File: src/rtl/jet_zbin_pkg.sv
// jet_zbin_pkg: shared defaults, z-bin index width and FSM state type for the z-bin pT accumulator.
package jet_zbin_pkg;
    localparam int NZBIN_DEF = 6;
    localparam int PT_W_DEF  = 8;
    localparam int SUM_W_DEF = 12;
    localparam int ZW        = 4;
    typedef enum logic {ACCUM, DRAIN} state_t;
endpackage

File: src/rtl/zbin_acc_cell.sv
// zbin_acc_cell: one z-bin pT sum with add, clear and wrap/saturate (saturating when ZBIN_SAT_EN is defined).
module zbin_acc_cell #(
    parameter int PT_W  = 8,
    parameter int SUM_W = 12
) (
    input  logic             clk,
    input  logic             reset,
    input  logic             add,
    input  logic             clr,
    input  logic [PT_W-1:0]  pt,
    output logic [SUM_W-1:0] sum
);
    logic [SUM_W-1:0] nxt;
`ifdef ZBIN_SAT_EN
    logic [SUM_W:0] total;
    assign total = {1'b0, sum} + (SUM_W+1)'(pt);
    assign nxt = total[SUM_W] ? '1 : total[SUM_W-1:0];
`else
    assign nxt = sum + SUM_W'(pt);
`endif
    always_ff @(posedge clk) begin
        if (reset || clr) sum <= '0;
        else if (add) sum <= nxt;
    end
endmodule

File: src/rtl/zbin_pt_accum.sv
// zbin_pt_accum: accumulates track pT into z bins per event, then drains one sum word per bin.
// Build with ZBIN_SAT_EN defined for saturating sums; otherwise sums wrap.
module zbin_pt_accum
    import jet_zbin_pkg::*;
#(
    parameter int NZBIN = NZBIN_DEF,
    parameter int PT_W  = PT_W_DEF,
    parameter int SUM_W = SUM_W_DEF
) (
    input  logic             clk,
    input  logic             reset,
    input  logic             in_valid,
    input  logic [PT_W-1:0]  in_pt,
    input  logic [ZW-1:0]    in_zbin1,
    input  logic [ZW-1:0]    in_zbin2,
    input  logic             in_last,
    output logic             in_ready,
    output logic             out_valid,
    output logic [ZW-1:0]    out_zbin,
    output logic [SUM_W-1:0] out_sum,
    output logic             out_last,
    input  logic             out_ready
);
    state_t state;
    logic [ZW-1:0] idx;
    logic [SUM_W-1:0] sums [NZBIN];
    logic accept, take, at_end;
    assign in_ready  = state == ACCUM;
    assign out_valid = state == DRAIN;
    assign accept    = in_valid && in_ready;
    assign take      = out_valid && out_ready;
    assign at_end    = idx == ZW'(NZBIN - 1);
    assign out_zbin  = idx;
    assign out_last  = out_valid && at_end;
    // Matching both bins in one OR adds a track once when the bins coincide and skips out-of-range bins.
    for (genvar i = 0; i < NZBIN; i++) begin : g_cell
        zbin_acc_cell #(.PT_W(PT_W), .SUM_W(SUM_W)) u_cell (
            .clk  (clk),
            .reset(reset),
            .add  (accept && (in_zbin1 == ZW'(i) || in_zbin2 == ZW'(i))),
            .clr  (take && idx == ZW'(i)),
            .pt   (in_pt),
            .sum  (sums[i])
        );
    end
    always_comb begin
        out_sum = '0;
        for (int i = 0; i < NZBIN; i++) out_sum = (idx == ZW'(i)) ? sums[i] : out_sum;
    end
    always_ff @(posedge clk) begin
        if (reset) begin
            state <= ACCUM;
            idx   <= '0;
        end else if (state == ACCUM) begin
            if (accept && in_last) state <= DRAIN;
        end else if (out_ready) begin
            idx <= at_end ? '0 : idx + 1'b1;
            if (at_end) state <= ACCUM;
        end
    end
endmodule

File: config.mk
export PLATFORM = asap7
export DESIGN_NAME = zbin_pt_accum
export DESIGN_NICKNAME = d
export VERILOG_FILES = /design/src/rtl/jet_zbin_pkg.sv /design/src/rtl/zbin_acc_cell.sv /design/src/rtl/zbin_pt_accum.sv
export SDC_FILE = /design/constraint.sdc
export NUM_CORES = 1
export LEC_CHECK = 0
export ABC_AREA = 1
export BUFFER_PORTS_ARGS = -buffer_cell BUFx2_ASAP7_75t_R
export CAP_MARGIN = 15
export CORE_MARGIN = 0.75
export CORE_UTILIZATION = 40
export CORNER = TC
export CTS_BUF_LIST = BUFx8_ASAP7_75t_R
export DETAILED_ROUTE_END_ITERATION = 8
export MAX_ROUTING_LAYER = M5
export SLEW_MARGIN = 20
export SYNTH_ARGS = -nofsm -noshare
export SYNTH_HDL_FRONTEND = slang
export SYNTH_SLANG_ARGS = --single-unit
File: constraint.sdc
# times in ps, capacitances in fF
create_clock -name clk -period 330 [get_ports clk]
set_input_delay 0 -clock clk [delete_from_list [all_inputs] [get_ports clk]]
set_output_delay 0 -clock clk [all_outputs]
set_load 1 [all_outputs]
==> results.md <==
* Outcome: complete, no violations
* Starting Density at 40.3%
* Die Area at 280 um2
* Synth unique cells at 36
* Post-synth net total at 842
* 1st-iter DRT viols at 109
* DR DRC count at 0
* Worst slew pin tran at 123 ps
* Nets at 902
* Share of cells above drive strength 1 at 31.8%
* Hold depth at 4
* Fmax at 3.13 GHz
* Final Cycle Share at 96.8%
* Reg2reg path depth at 10
* LEAKAGE at 94.2 nW
* Total core area at 230 um2
* VDD IR-drop max at 2.54 mV
* Vias per std cell at 6.93
* Mapped Avg Cell Area at 0.115 um2
* Max-slew violation count at 0
* Via count at 6829
* Final GP Congestion at 0.606
* PortBufs at 39
* Netlist area before placement at 92.9 um2
* Final core occ at 44.4%
* I/O pins at 40
* FF-to-FF End: g_cell[3].u_cell.sum[11]
* Pwr dens at 6660 nW/um2
* Ys Warns at 1
* Total clock buffers created by CTS at 9
* Pre-antenna DRT Iters at 2
* Clock period minus worst slack at 319 ps
* Maximum clock path buffer count at 2
* Crit-path max FO at 6
* H-tree depth at 3
* Sequential share of the synthesized area at 24.2%
* RSZ-0062 raised after global routing: false
* Vias in the first global route at 6332
* Worst r2r src: g_cell[3].u_cell.sum[0]
* Post-route ant nets at 0
* Final Hold Viols at 0
* Grt total ovfl at 0
* M4 routed WL at 124 um
* Clk sinks at 77
* Clock Latency Late Sink at 55 ps
* WL final at 2150 um
* Multi-input logic area at 62.0 um2
* Storage element area at 22.5 um2
* Total GRT Usage at 12.3%
* Die height at 16.7 um
* Relative slew slack at 61.5%
* Setup CP Type: flip-flop to output port
* Layout Skew at 2.91 ps
* Final setup vio count at 0
* Worst Setup Start Kind: flip-flop
* Root Driver: BUFx8
* Worst EP required at 330 ps
* Largest net degree at the start of global routing at 15
* Max-capacitance violation count at 0
* Seq cells post-synth at 77
* Wirelength per Cell at 2.18 um
* Syn-to-layout area delta at 10.0%
* Hold WC Path Type: primary input to flip-flop
* Clk slew on worst S/H paths at 18 ps
* Cells after synthesis at 809
* Std-Cell Rows at 56
* R2R setup slack at 23 ps
* First-pass GRT wire length at 3280 um
* Diode count at 0
* # fillers at 1236
* WL M3 at 1100 um
* Hold path endpoint: g_cell[0].u_cell.sum[0]
* M2 WL at 889 um
* Critical hold path startpoint: in_pt[0]
* Worst Path Arrival at 319 ps
* TritonCTS clock tree: built
* Critical Path End Type: output port
* Final HPWL from detailed placement at 1650 um
* Sum Neg Setup Slack at 0 ps
* Chip Width at 16.7 um
-- cell usage after synthesis --
cell / number / area [um2]
AND2x2: 30 / 2.62
AND2x4: 2 / 0.292
AND3x1: 21 / 1.84
AND4x1: 2 / 0.204
AO21x1: 71 / 6.21
AO22x1: 11 / 1.44
AO32x1: 10 / 1.17
AOI211x1: 1 / 0.175
AOI21x1: 57 / 6.65
AOI22x1: 1 / 0.146
BUFx2: 13 / 0.948
BUFx3: 2 / 0.175
BUFx6f: 5 / 0.729
DFFHQNx1: 77 / 22.5
FAx1: 12 / 2.45
INVx1: 124 / 5.42
INVx2: 18 / 1.05
INVx3: 5 / 0.365
INVx4: 1 / 0.0875
MAJx2: 2 / 0.262
NAND2x1: 45 / 3.94
NAND2x2: 7 / 1.02
NAND3x1: 12 / 1.92
NOR2x1: 95 / 8.31
NOR2x2: 10 / 1.46
NOR3x1: 1 / 0.160
OA211x2: 3 / 0.350
OA21x2: 62 / 6.33
OAI21x1: 39 / 4.55
OAI22x1: 3 / 0.437
OR2x2: 2 / 0.175
OR3x1: 13 / 1.14
XNOR2x1: 1 / 0.175
XNOR2x2: 8 / 1.28
XOR2x1: 3 / 0.525
XOR2x2: 40 / 6.42
-- cell usage in the layout (no fill, tap or decap), drive strengths merged --
cell	n
INV	153
NOR2	106
BUF	79
DFFHQN	77
AO21	71
OA21	62
AOI21	57
NAND2	52
XOR2	43
OAI21	39
AND2	32
AND3	21
OR3	13
NAND3	12
FA	12
AO22	11
AO32	10
XNOR2	9
OAI22	3
OA211	3
AND4	2
MAJ	2
OR2	2
AOI22	1
NOR3	1
AOI211	1
-- timing repair --
action	4_1_cts	5_1_grt
hold buffers	7	0
setup buffers	0	3
resized for setup	3	3
endpoints found under the setup margin	11	12
gates cloned	1	0
hold endpoints to repair	4	0
pin swaps	0	1
-- worst max-delay path by stage --
stage | from | to | slack, ps
final | out_zbin[0] | out_sum[3] | 11
after global routing | out_zbin[1] | out_sum[8] | 0.3
after CTS | out_zbin[0] | out_sum[3] | 0.04
after detailed placement | in_pt[0] | g_cell[3].u_cell.sum[11] | 6
after global placement | in_pt[0] | g_cell[3].u_cell.sum[11] | 8
after floorplan | g_cell[2].u_cell.sum[0] | g_cell[2].u_cell.sum[11] | 41
-- report_power, final --
group	internal [mW]	switching, mW	leakage, nW
clock	0.118	0.108	2.93
combinational	0.0682	0.0930	74.2
sequential	0.287	0.00775	17.0
total	0.473	0.208	94.2
-- state kept, by name, summed over array words and instances, names as in the netlist --
name and flops:
out_zbin 4, out_valid 1, g_cell.u_cell.sum 72
-- layout make-up --
type	count	share of cell area [%]
clock inverter	5	0.314
tap	112	3.20
timing repair buffer	68	5.16
multi-input combinational	565	60.7
clock buffer	11	1.88
inverter	148	6.78
sequential	77	22.0
-- metal layers --
metal,GRT usage [%],vias to the layer above,part of all wire [%]
M1,-,2704,-
M2,22.3,3788,41
M3,20.0,289,51
M4,1.66,48,5.8
M5,1.74,0,1.7
M6,-,0,0
M7,-,-,0
-- kinds of logic after synthesis --
| kind of cell | after synthesis | synth area share [%] |
|---|---|---|
| simple gates | 240 | 24.9 |
| compound gates | 258 | 29.6 |
| buf+inv | 168 | 9.45 |
| flops | 77 | 24.2 |
| xor+xnor | 52 | 9.04 |
| fa+ha+maj | 14 | 2.92 |
-- per-stage QoR --
step                total power, mW  setup slack (ps)  hold WS [ps]  std cells  instance area, um2
detailed placement            0.463              5.92          29.2        959                98.8
global route                  0.701             0.289         0.251        986                 102
CTS                           0.683            0.0429         0.234        983                 102
global placement              0.463              8.33          28.7        959                98.8
floorplan                     0.437              41.5          10.0        809                92.9
finish                        0.681              10.7          2.19        986                 102
-- critical path, cell delays in order (launching register included) --
cell	delay, ps
DFFHQNx1	74
INVx3	22
NAND2x2	23
NOR2x2	24
INVx2	19
OAI22x1	16
AO21x1	29
OR3x1	33
BUFx2	22
Power figures use the tool's default switching activity.
